$ cat src/rtl/hov_pkg.sv
// hov_pkg: shared types and default widths for the memory loader.
package hov_pkg;
  localparam int DEF_PROG_AW = 8;
  localparam int DEF_IN_AW = 13;
  localparam int DEF_IN_DW = 12;
  typedef enum logic [1:0] {HOLD, RUN, LOAD, SETTLE} state_t;
  typedef enum logic [1:0] {TGT_NONE, TGT_PROG, TGT_IN1, TGT_IN2} tgt_t;
endpackage

$ cat src/rtl/hov_quiet_timer.sv
// hov_quiet_timer: counts idle cycles in SETTLE; done on the last quiet cycle.
module hov_quiet_timer #(
  parameter int QUIET_CYCLES = 1024
) (
  input  logic clk,
  input  logic rst_n,
  input  logic clr,
  input  logic en,
  output logic done
);
  localparam int W = QUIET_CYCLES > 1 ? $clog2(QUIET_CYCLES) : 1;
  logic [W-1:0] cnt;
  always_ff @(posedge clk)
    if (!rst_n || clr) cnt <= '0;
    else if (en) cnt <= cnt + W'(1);
  assign done = cnt == W'(QUIET_CYCLES - 1);
endmodule

$ cat src/rtl/hov_mem_loader.sv
// hov_mem_loader: turns register-interface commits into one-cycle RAM write strobes and holds the CPU until the bus settles.
// Define HOV_LOADER_CHECKSUM_EN to add load_checksum, a running sum of every written word.
module hov_mem_loader
  import hov_pkg::*;
#(
  parameter int PROG_AW = DEF_PROG_AW,
  parameter int IN_AW = DEF_IN_AW,
  parameter int IN_DW = DEF_IN_DW,
  parameter int QUIET_CYCLES = 1024,
  parameter int CNT_W = 16
) (
  input  logic clk,
  input  logic rst_n,
  input  logic program_set,
  input  logic input1_set,
  input  logic input2_set,
  input  logic [PROG_AW-1:0] program_addr,
  input  logic [31:0] program_data,
  input  logic [IN_AW-1:0] input_addr,
  input  logic [IN_DW-1:0] input_data,
  input  logic run_req,
  output logic prog_we,
  output logic [PROG_AW-1:0] prog_waddr,
  output logic [31:0] prog_wdata,
  output logic in1_we,
  output logic in2_we,
  output logic [IN_AW-1:0] in_waddr,
  output logic [IN_DW-1:0] in_wdata,
  output logic cpu_hold,
  output logic busy,
  output logic [CNT_W-1:0] load_count
`ifdef HOV_LOADER_CHECKSUM_EN
  ,
  output logic [31:0] load_checksum
`endif
);
  localparam int TAW = PROG_AW > IN_AW ? PROG_AW : IN_AW;
  logic [2:0] sets, sets_d;
  logic [PROG_AW-1:0] r_prog_addr;
  logic [31:0] r_prog_data;
  logic [IN_AW-1:0] r_in_addr;
  logic [IN_DW-1:0] r_in_data;
  tgt_t tgt, last_tgt;
  logic [TAW-1:0] cur_addr, last_addr;
  logic [31:0] cur_data, last_data;
  logic last_valid, wr, anyset, done;
  state_t state, state_nx;

  always_ff @(posedge clk)
    if (!rst_n) begin
      sets <= '0;
      sets_d <= '0;
      r_prog_addr <= '0;
      r_prog_data <= '0;
      r_in_addr <= '0;
      r_in_data <= '0;
    end else begin
      sets <= {program_set, input1_set, input2_set};
      sets_d <= sets;
      r_prog_addr <= program_addr;
      r_prog_data <= program_data;
      r_in_addr <= input_addr;
      r_in_data <= input_data;
    end

  assign anyset = |sets;

  // a write fires only when the committed tuple is new since the last write
  always_comb begin
    tgt = sets[2] ? TGT_PROG : sets[1] ? TGT_IN1 : sets[0] ? TGT_IN2 : TGT_NONE;
    cur_addr = tgt == TGT_PROG ? TAW'(r_prog_addr) : TAW'(r_in_addr);
    cur_data = tgt == TGT_PROG ? r_prog_data : 32'(r_in_data);
    wr = tgt != TGT_NONE &&
         (!last_valid || tgt != last_tgt || cur_addr != last_addr || cur_data != last_data);
  end

  always_comb begin
    state_nx = state;
    case (state)
      HOLD:    state_nx = anyset ? LOAD : run_req ? RUN : HOLD;
      RUN:     state_nx = anyset ? LOAD : !run_req ? HOLD : RUN;
      LOAD:    state_nx = anyset ? LOAD : SETTLE;
      default: state_nx = anyset ? LOAD : !done ? SETTLE : run_req ? RUN : HOLD;
    endcase
  end

  hov_quiet_timer #(.QUIET_CYCLES(QUIET_CYCLES)) u_timer (
    .clk(clk),
    .rst_n(rst_n),
    .clr(state != SETTLE || anyset),
    .en(state == SETTLE),
    .done(done)
  );

  always_ff @(posedge clk)
    if (!rst_n) begin
      state <= HOLD;
      cpu_hold <= 1'b1;
      busy <= 1'b0;
      prog_we <= 1'b0;
      in1_we <= 1'b0;
      in2_we <= 1'b0;
      prog_waddr <= '0;
      prog_wdata <= '0;
      in_waddr <= '0;
      in_wdata <= '0;
      last_valid <= 1'b0;
      last_tgt <= TGT_NONE;
      last_addr <= '0;
      last_data <= '0;
      load_count <= '0;
    end else begin
      state <= state_nx;
      cpu_hold <= state_nx != RUN;
      busy <= state_nx == LOAD || state_nx == SETTLE;
      prog_we <= wr && tgt == TGT_PROG;
      in1_we <= wr && tgt == TGT_IN1;
      in2_we <= wr && tgt == TGT_IN2;
      if (wr && tgt == TGT_PROG) begin
        prog_waddr <= r_prog_addr;
        prog_wdata <= r_prog_data;
      end
      if (wr && tgt != TGT_PROG) begin
        in_waddr <= r_in_addr;
        in_wdata <= r_in_data;
      end
      // any set dropping forgets the last tuple so an identical re-commit is rewritten
      if (wr) begin
        last_valid <= 1'b1;
        last_tgt <= tgt;
        last_addr <= cur_addr;
        last_data <= cur_data;
      end else if (|(sets_d & ~sets)) last_valid <= 1'b0;
      if (wr && !(&load_count)) load_count <= load_count + CNT_W'(1);
    end

`ifdef HOV_LOADER_CHECKSUM_EN
  always_ff @(posedge clk)
    if (!rst_n) load_checksum <= '0;
    else if (wr) load_checksum <= load_checksum + cur_data;
`endif
endmodule

$ cat config.mk
export PLATFORM = asap7
export DESIGN_NAME = hov_mem_loader
export DESIGN_NICKNAME = d
export VERILOG_FILES = /design/src/rtl/hov_pkg.sv /design/src/rtl/hov_quiet_timer.sv /design/src/rtl/hov_mem_loader.sv
export SDC_FILE = /design/constraint.sdc
export NUM_CORES = 1
export LEC_CHECK = 0
export BUFFER_PORTS_ARGS = -buffer_cell BUFx2_ASAP7_75t_R
export CAP_MARGIN = 20
export CORE_ASPECT_RATIO = 1.75
export CORE_MARGIN = 1
export CORE_UTILIZATION = 25
export CORNER = TC
export CTS_BUF_LIST = BUFx16f_ASAP7_75t_R
export DETAILED_ROUTE_END_ITERATION = 8
export GPL_ROUTABILITY_DRIVEN = 0
export MAX_ROUTING_LAYER = M5
export SETUP_SLACK_MARGIN = 20.0
export SLEW_MARGIN = 15
export SYNTH_ARGS = -nofsm -noshare
export SYNTH_HDL_FRONTEND = slang
export SYNTH_SLANG_ARGS = --single-unit
$ cat constraint.sdc
# times in ps, capacitances in fF
create_clock -name clk -period 410 [get_ports clk]
set_input_delay 82 -clock clk [delete_from_list [all_inputs] [get_ports clk]]
set_output_delay 82 -clock clk [all_outputs]
set_load 0.5 [all_outputs]
==> results of run 1 <==
## state kept, by name, summed over array words and instances (netlist names), 13 cells and up
signal	flops
r_in_addr	13
prog_wdata	32
last_addr	13
r_prog_data	32
last_data	32
load_count	16
in_waddr	13
## power by group
group          total, mW  internal, mW  switching, mW
clock              0.510         0.266          0.244
combinational      0.228         0.130         0.0979
sequential         0.679         0.659         0.0201
total               1.42          1.06          0.362
## logic make-up after synthesis
logic type,share of synthesized area
AND/OR/NAND/NOR,0.189
AO/OA/AOI/OAI,0.202
buffers and inverters,0.103
flip-flops,0.461
XOR/XNOR,0.0458
## through the flow
stage / utilization / setup WS [ps] / cell area (sq um) / hold slack (ps)
after floorplan: - / -17.3 / 139 / 53.3
after global placement: 0.290 / -44.3 / 157 / 55.2
after detailed placement: 0.290 / -44.6 / 157 / 55.5
after CTS: 0.308 / -42.2 / 167 / 25.8
after global routing: 0.309 / -55.5 / 168 / 25.3
final: 0.309 / -48.8 / 168 / 31.1
## final cells by class
cell class / instances / area [sq um] / share of cell area
Clock inverter: 9 / 1.24 / 0.00739
Tap cell: 228 / 6.65 / 0.0397
Timing Repair Buffer: 256 / 23.9 / 0.142
Clock buffer: 15 / 4.81 / 0.0287
Multi-Input combinational cell: 577 / 60.1 / 0.359
Sequential cell: 216 / 63.0 / 0.376
Inverter: 178 / 7.87 / 0.0470
## repair_timing
item	CTS	global route
setup buffers	9	2
gates cloned	9	2
pin swaps	22	8
resized for setup	41	10
setup endpoints to repair	132	132
## Yosys cell counts (all sizes together)
cell / count / area share
OAI21: 14 / 0.012
NOR3: 5 / 0.0059
OR3: 57 / 0.036
XOR2: 31 / 0.036
AO32: 5 / 0.0043
DFFHQN: 216 / 0.46
AO221: 4 / 0.0043
AO222: 1 / 0.0013
NAND2: 39 / 0.025
NOR2: 11 / 0.0070
OA211: 80 / 0.068
XNOR2: 8 / 0.0094
AO22: 4 / 0.0038
BUF: 73 / 0.046
AO21: 105 / 0.067
AOI22: 3 / 0.0032
AND2: 109 / 0.070
OR2: 13 / 0.0083
INV: 178 / 0.057
OAI22: 23 / 0.025
OA21: 9 / 0.0067
AND4: 4 / 0.0030
OR4: 21 / 0.016
AOI21: 6 / 0.0051
AND3: 15 / 0.0096
AOI211: 1 / 0.0013
OR5: 9 / 0.0077
## layer usage
layer  global-route usage  up-vias  routed length [microns]
M1                      -     3826                        -
M2                  0.133     5122                     1330
M3                  0.143      378                     1830
M4                 0.0125       99                      177
M5                 0.0188        0                      136
M6                      -        0                        0
M7                      -        -                        0
## worst paths after layout
kind	startpoint	to	depth (start not counted)
setup / recovery	sets[2]	in_waddr[4]	11
hold / removal	input_data[9]	r_in_data[9]	2
setup reg to reg	sets[2]	in_waddr[4]	11
hold reg to reg	r_prog_data[30]	last_data[30]	1
==> impl_metrics.toml, run 1 <==
[outcome]
status = "complete, but fails checks"
violations = "negative setup slack"

[synth]
yosysWarnings = 1
synth.cell_area_sq_um = 137
synthDistinctLibCells = 32
ys_seq_elements = 216
synth_cells = 1044
syn_area_per_cell_sq_um = 0.131
seq_area_frac_synth = 0.461
synth.net_count = 1115

[drt]
ant_nets = 0
routed_wl_microns = 3470
via_count = 9425
routed_via_density = 6.37
drc_errors = 0
first_pass_iters = 4
avgRoutedWirePerCell_microns = 2.35
drt_iter0_markers = 213

[grt]
grt_pass1_wl_microns = 5170
grt_use_total = 0.0832
grt_pass1_vias = 9170
gr-total-overflow = 0
grt_max_degree = 53

[placed_design]
dp_cells = 1433
numPortBuffers = 156
dp.final_hpwl_microns = 2550

[cts]
cts_tree = "done"
clockBufferDepth = 3
cts_made_buffers = 14
path_clk_slew_ps = 18
numClockSinks = 216
htreeDepth = 1
ctsHoldBuffers = 0
clock_latency_ps = 70
root_buffer = "BUFx16f"

[power_and_ir_drop]
power.total_mw = 1.42
powerDensity_nw_per_um2 = 8450
p_leak_nw = 155
vdd_drop_max_v = 0.00333

[critical_path]
cp_common_cell = "OR5x1"
cp.arrival_ps = 519
crit_type = "register to register"
slowest_stage = "DFFHQNx2"
worstPathCellList = "BUFx6f > AND2x4 > AO21x1 > XOR2x2 > OR5x1 > OR5x1 > OR5x1 > BUFx3 > BUFx6f > AO21x1 > OA211x2"
cp-end-kind = "register"
cp_max_fo = 22
cp_num_buf_inv = 3
max_stage_delay_ps = 78
rrSetupSlack_ps = -49
worstPathRequired_ps = 470
start_kind = "register"
crit_family = "simple AND/OR/NAND/NOR gates"

[sta]
slew_headroom = 0.481
setup_viol = 132
tightest_slew_ps = 166
finalHoldViolCount = 0
rsz0062_at_grt = "yes"
max_freq_mhz = 2180
final.setup.tns_ps = -5232
clock_skew_ps = 7.27
slew_viol_final = 0
finalCriticalPeriod_ps = 459
fin_crit_sh = 1.12
fin_ws_ps = -48.8

[die]
die_area_sq_um = 648
core_sq_um = 542
ios = 157
die_w_microns = 19.7
dieHeight_microns = 32.9
row_count = 114
initial_core_util = 0.252

[finish]
diodes = 0
final_common_cell = "DFFHQNx1"
nets = 1314
area_growth_pct = 22.6
instances_no_fill = 1479
layout_common_cells = "DFFHQNx1 (215), INVx1 (178), BUFx2 (155)"
drive_gt1_frac = 0.428
fillCellCount = 2450

[worst_hold_path]
hp-class = "primary input to register"

[flow_run]
drv_cap = 0
(Power assumes the default switching activity.)
==> inputs of run 2 (changes only) <==
--- a/config.mk
+++ b/config.mk
@@ -9,7 +9,7 @@
 export CAP_MARGIN = 20
 export CORE_ASPECT_RATIO = 1.75
 export CORE_MARGIN = 1
-export CORE_UTILIZATION = 25
+export CORE_UTILIZATION = 36
 export CORNER = TC
 export CTS_BUF_LIST = BUFx16f_ASAP7_75t_R
 export DETAILED_ROUTE_END_ITERATION = 8
==> run 2 against run 1 <==
Net effect: the flow still finishes with violations (negative setup slack); power fell by 1.1%; worst setup slack improved by 0.73 ps; sequential share of layout area is 0.46 points higher; clock skew grew 1.1 ps; critical path type unchanged.
==> impl_metrics.toml, run 2 (same netlist as run 1, synthesis figures left out) <==
[outcome]
status = "complete, but fails checks"
violations = "negative setup slack"

[sta]
max_freq_mhz = 2180
slew_viol_final = 0
fin_crit_sh = 1.12
setup_viol = 131
finalCriticalPeriod_ps = 458
timing.hold.ws_ps = 28.4
final.setup.tns_ps = -5226
finalHoldViolCount = 0
rsz0062_at_grt = "yes"
clock_skew_ps = 8.32
slew_headroom = 0.271
fin_ws_ps = -48.0
tightest_slew_ps = 233

[drt]
first_pass_iters = 4
avgRoutedWirePerCell_microns = 2.21
drt-m2-wl_microns = 1170
m3WireLength_microns = 1750
routed_wl_microns = 3180
wl_m4_microns = 149
drt_iter0_markers = 186
via_count = 9238
drc_errors = 0
ant_nets = 0
routed_via_density = 6.41

[cts]
cts_made_buffers = 13
numClockSinks = 216
root_buffer = "BUFx16f"
cts_tree = "done"
htreeDepth = 1
clockBufferDepth = 3
clock_latency_ps = 70
path_clk_slew_ps = 21

[critical_path]
timing.rr.end = "last_data[24]"
cp_num_buf_inv = 4
reg2reg_depth = 13
max_stage_delay_ps = 75
cp_max_fo = 10
crit_type = "register to register"
worstPathRequired_ps = 462
cp-end-kind = "register"
cp.arrival_ps = 510
crit_family = "simple AND/OR/NAND/NOR gates"
regToRegStartpoint = "sets[2]"
slowest_stage = "DFFHQNx2"
rrSetupSlack_ps = -48
worstPathCellList = "BUFx6f > AND2x4 > AO21x1 > XOR2x2 > OR5x1 > OR5x1 > BUFx3 > NOR3x1 > AO21x2 > BUFx3 > NAND2x2 > BUFx6f > OAI22x1"
start_kind = "register"

[placed_design]
numPortBuffers = 156
place_area_sq_um = 156
dp_cells = 1396
dp.final_hpwl_microns = 2370

[finish]
utilization = 0.439
area_growth_pct = 21.1
drive_gt1_frac = 0.431
layout_common_cells = "DFFHQNx1 (215), INVx1 (176), BUFx2 (156)"
nets = 1316
final_area_sq_um = 166
instances_no_fill = 1442
largest_registers = "last_data: 32 flops, prog_wdata: 32 flops, r_prog_data: 32 flops"
diodes = 0
final_common_cell = "DFFHQNx1"

[grt]
grt_pass1_vias = 9034
gr-total-overflow = 0
grt_use_total = 0.106
grt_pass1_wl_microns = 4830
grt_max_degree = 84

[power_and_ir_drop]
p_leak_nw = 154
vdd_drop_max_v = 0.00405
powerDensity_nw_per_um2 = 8460

[die]
ios = 157
core_sq_um = 377
initial_core_util = 0.363
die_area_sq_um = 465
dieHeight_microns = 27.8
row_count = 95
die_w_microns = 16.7

[worst_hold_path]
hp-class = "primary input to register"
holdPathStages = 2
min_from = "program_addr[3]"
min_to = "r_prog_addr[3]"

[flow_run]
drv_cap = 0
[run 2: how the worst max path moves through the flow]
stage	startpoint	to	slack (ps)	cells after the start
5_1_grt	sets[2]	last_data[22]	-58	13
6_report	sets[2]	last_data[24]	-48	13
3_5_place_dp	sets[2]	last_data[0]	-53	12
3_3_place_gp	sets[2]	last_data[0]	-50	12
4_1_cts	sets[2]	in_waddr[12]	-45	13
2_1_floorplan	load_count[3]	load_count[0]	-17	10
[run 2: stage by stage]
step           power, mW  setup slack, ps
3_3_place_gp       0.910            -50.5
5_1_grt             1.43            -57.9
2_1_floorplan      0.857            -17.3
4_1_cts             1.41            -45.4
6_report            1.40            -48.0
3_5_place_dp       0.911            -53.5
[run 2: worst reg2reg max path: cells and delay by family, from the launching register on]
family	cells	stage delay (ps)
AOI/OAI and AO/OA	3	79
xor gates and xnor gates	1	28
buffers and inverters	4	114
DFF	1	75
and+or+nand+nor	5	147
[run 2: layout make-up]
| cell class | instances | area [sq um] |
|---|---|---|
| inverter | 178 | 7.87 |
| tap | 190 | 5.54 |
| fill | 1949 | 211 |
| sequential | 216 | 63.0 |
| timing repair buffer | 259 | 23.5 |
| multi-input combinational | 577 | 60.2 |
| clock inverter | 7 | 0.642 |
| clock buffer | 15 | 4.81 |
[run 2: routing by layer]
metal / part of all wire / GRT usage
M4: 0.047 / 0.0130
M5: 0.032 / 0.0196
M2: 0.37 / 0.167
M7: 0 / -
M3: 0.55 / 0.191
M6: 0 / -
[run 2: power by group]
| group | switching, mW | leakage [nW] | internal (mW) |
|---|---|---|---|
| sequential | 0.0197 | 48.6 | 0.658 |
| combinational | 0.0961 | 97.1 | 0.130 |
| clock | 0.235 | 8.44 | 0.262 |
[run 2: repair_timing]
action,CTS,global route
cloned,6,2
setup buffers,11,5
resized for setup,29,10
endpoints found under the setup margin,132,132
pin swaps,22,9
hold buffers,0,0
==> inputs of run 3 (changes only) <==
--- a/config.mk
+++ b/config.mk
@@ -7,6 +7,8 @@
 export LEC_CHECK = 0
 export BUFFER_PORTS_ARGS = -buffer_cell BUFx2_ASAP7_75t_R
 export CAP_MARGIN = 20
+export CELL_PAD_IN_SITES_DETAIL_PLACEMENT = 0
+export CELL_PAD_IN_SITES_GLOBAL_PLACEMENT = 1
 export CORE_ASPECT_RATIO = 1.75
 export CORE_MARGIN = 1
 export CORE_UTILIZATION = 36
@@ -15,6 +17,7 @@
 export DETAILED_ROUTE_END_ITERATION = 8
 export GPL_ROUTABILITY_DRIVEN = 0
 export MAX_ROUTING_LAYER = M5
+export PLACE_DENSITY_LB_ADDON = 0.1
 export SETUP_SLACK_MARGIN = 20.0
 export SLEW_MARGIN = 15
 export SYNTH_ARGS = -nofsm -noshare
==> run 3 against run 2 <==
Net effect: the flow still finishes with violations (negative setup slack); fmax decreased by 3.3%; global-route usage increased by 0.57 points; clock-buffer cell count decreased by 2; die area unchanged; critical path type unchanged; sequential cell count unchanged; design area about the same; register-to-register slack got worse by 16 ps; sequential share of layout area about the same; via count increased by 0.35%; clock skew decreased by 2.2 ps; worst setup slack got worse by 16 ps; first-iteration DRC count decreased by 9.1%.
==> impl_metrics.toml, run 3 (same netlist as run 1, synthesis figures left out) <==
[sta]
final.setup.tns_ps = -6946
fin_crit_sh = 1.16
setup_viol = 132
clock_skew_ps = 6.16
max_freq_mhz = 2110
finalCriticalPeriod_ps = 474
slew_headroom = 0.220
timing.hold.ws_ps = 31.7
tightest_slew_ps = 250
slew_viol_final = 0
finalHoldViolCount = 0
fin_ws_ps = -63.8
rsz0062_at_grt = "yes"

[power_and_ir_drop]
switchingPower_mw = 0.337
p_int_mw = 1.01
pwr-share-seq = 0.503
power.total_mw = 1.35
vdd_drop_max_v = 0.00371
power.share.clock = 0.330
p_comb_frac = 0.167
p_leak_nw = 155
powerDensity_nw_per_um2 = 8150
switching_share = 0.250

[finish]
diodes = 0
multi_input_area_sq_um = 60.7
area_growth_pct = 21.2
regArea_sq_um = 63.0
nets = 1323
drive_gt1_frac = 0.436
final_common_cell = "DFFHQNx1"
final_area_sq_um = 166
utilization = 0.440
largest_registers = "last_data: 32 flops, prog_wdata: 32 flops, r_prog_data: 32 flops"
instances_no_fill = 1448
layout_common_cells = "DFFHQNx1 (215), INVx1 (178), BUFx2 (155)"
fillCellCount = 1998

[grt]
grt_use_total = 0.112
grt_pass1_wl_microns = 5030
grt_max_degree = 88
grt_pass1_vias = 9129
gr-total-overflow = 0

[die]
row_count = 95
ios = 157
die_w_microns = 16.7
die_area_sq_um = 465
core_sq_um = 377
dieHeight_microns = 27.8
initial_core_util = 0.363

[critical_path]
cp_max_fo = 16
worstPathRequired_ps = 469
crit_type = "register to register"
start_kind = "register"
cp.arrival_ps = 533
cp-end-kind = "register"

[cts]
cts_made_buffers = 13
clockBufferDepth = 3
cts_tree = "done"
path_clk_slew_ps = 18
clock_latency_ps = 68
htreeDepth = 1
root_buffer = "BUFx16f"
numClockSinks = 216

[placed_design]
place_area_sq_um = 156
numPortBuffers = 156
dp_cells = 1399
dp.final_hpwl_microns = 2420
dp_slack_ps = -59.5

[drt]
via_count = 9270
avgRoutedWirePerCell_microns = 2.31
first_pass_iters = 4
drt_iter0_markers = 169
ant_nets = 0
routed_via_density = 6.40
drc_errors = 0
routed_wl_microns = 3340

[outcome]
status = "complete, but fails checks"
violations = "negative setup slack"

[flow_run]
drv_cap = 0

[worst_hold_path]
hp-class = "primary input to register"
-- run 3: metal layers --
layer | wire length [microns] | up-vias | GRT usage
M3 | 1810 | 331 | 0.195
M7 | 0 | - | -
M6 | 0 | 0 | -
M1 | - | 3842 | -
M2 | 1250 | 5012 | 0.179
M5 | 123 | 0 | 0.0242
M4 | 154 | 85 | 0.0163
-- run 3: repair_timing --
| item | in CTS | in global routing |
|---|---|---|
| setup buffers | 11 | 5 |
| endpoints found under the setup margin | 132 | 132 |
| gates cloned | 7 | 5 |
| gates resized for setup | 36 | 18 |
| hold buffers | 0 | 0 |
| pin swaps | 32 | 9 |
-- run 3: critical path, cell delays in order (launching register included) --
cell and delay, ps:
DFFHQNx2 79, BUFx6f 31, AND2x2 22, AO21x1 26, XOR2x2 28, OR5x1 46
OR5x1 44, OR5x2 67, BUFx3 28, BUFx8 32, AO21x1 23, OA211x2 35
-- run 3: power by group through the flow --
stage               Clock (mW)  Combinational [mW]  Sequential (mW)
floorplan                    0               0.161            0.696
global placement             0               0.214            0.699
detailed placement           0               0.215            0.699
global route             0.470               0.238            0.679
CTS                      0.453               0.224            0.680
finish                   0.446               0.226            0.678
-- run 3: final timing paths --
check	start	endpoint	slack [ps]	cells past startpoint
hold / removal	program_data[12]	r_prog_data[12]	32	2
setup reg to reg	sets[2]	prog_wdata[26]	-64	11
setup / recovery	sets[2]	prog_wdata[26]	-64	11
hold reg to reg	r_prog_data[19]	last_data[19]	55	1
-- run 3: area by class of cell --
class / instances / share of cell area
sequential: 216 / 0.380
clock inverter: 8 / 0.00273
multi-input combinational: 578 / 0.366
timing repair buffer: 265 / 0.144
clock buffer: 13 / 0.0252
tap: 190 / 0.0334
inverter: 178 / 0.0476
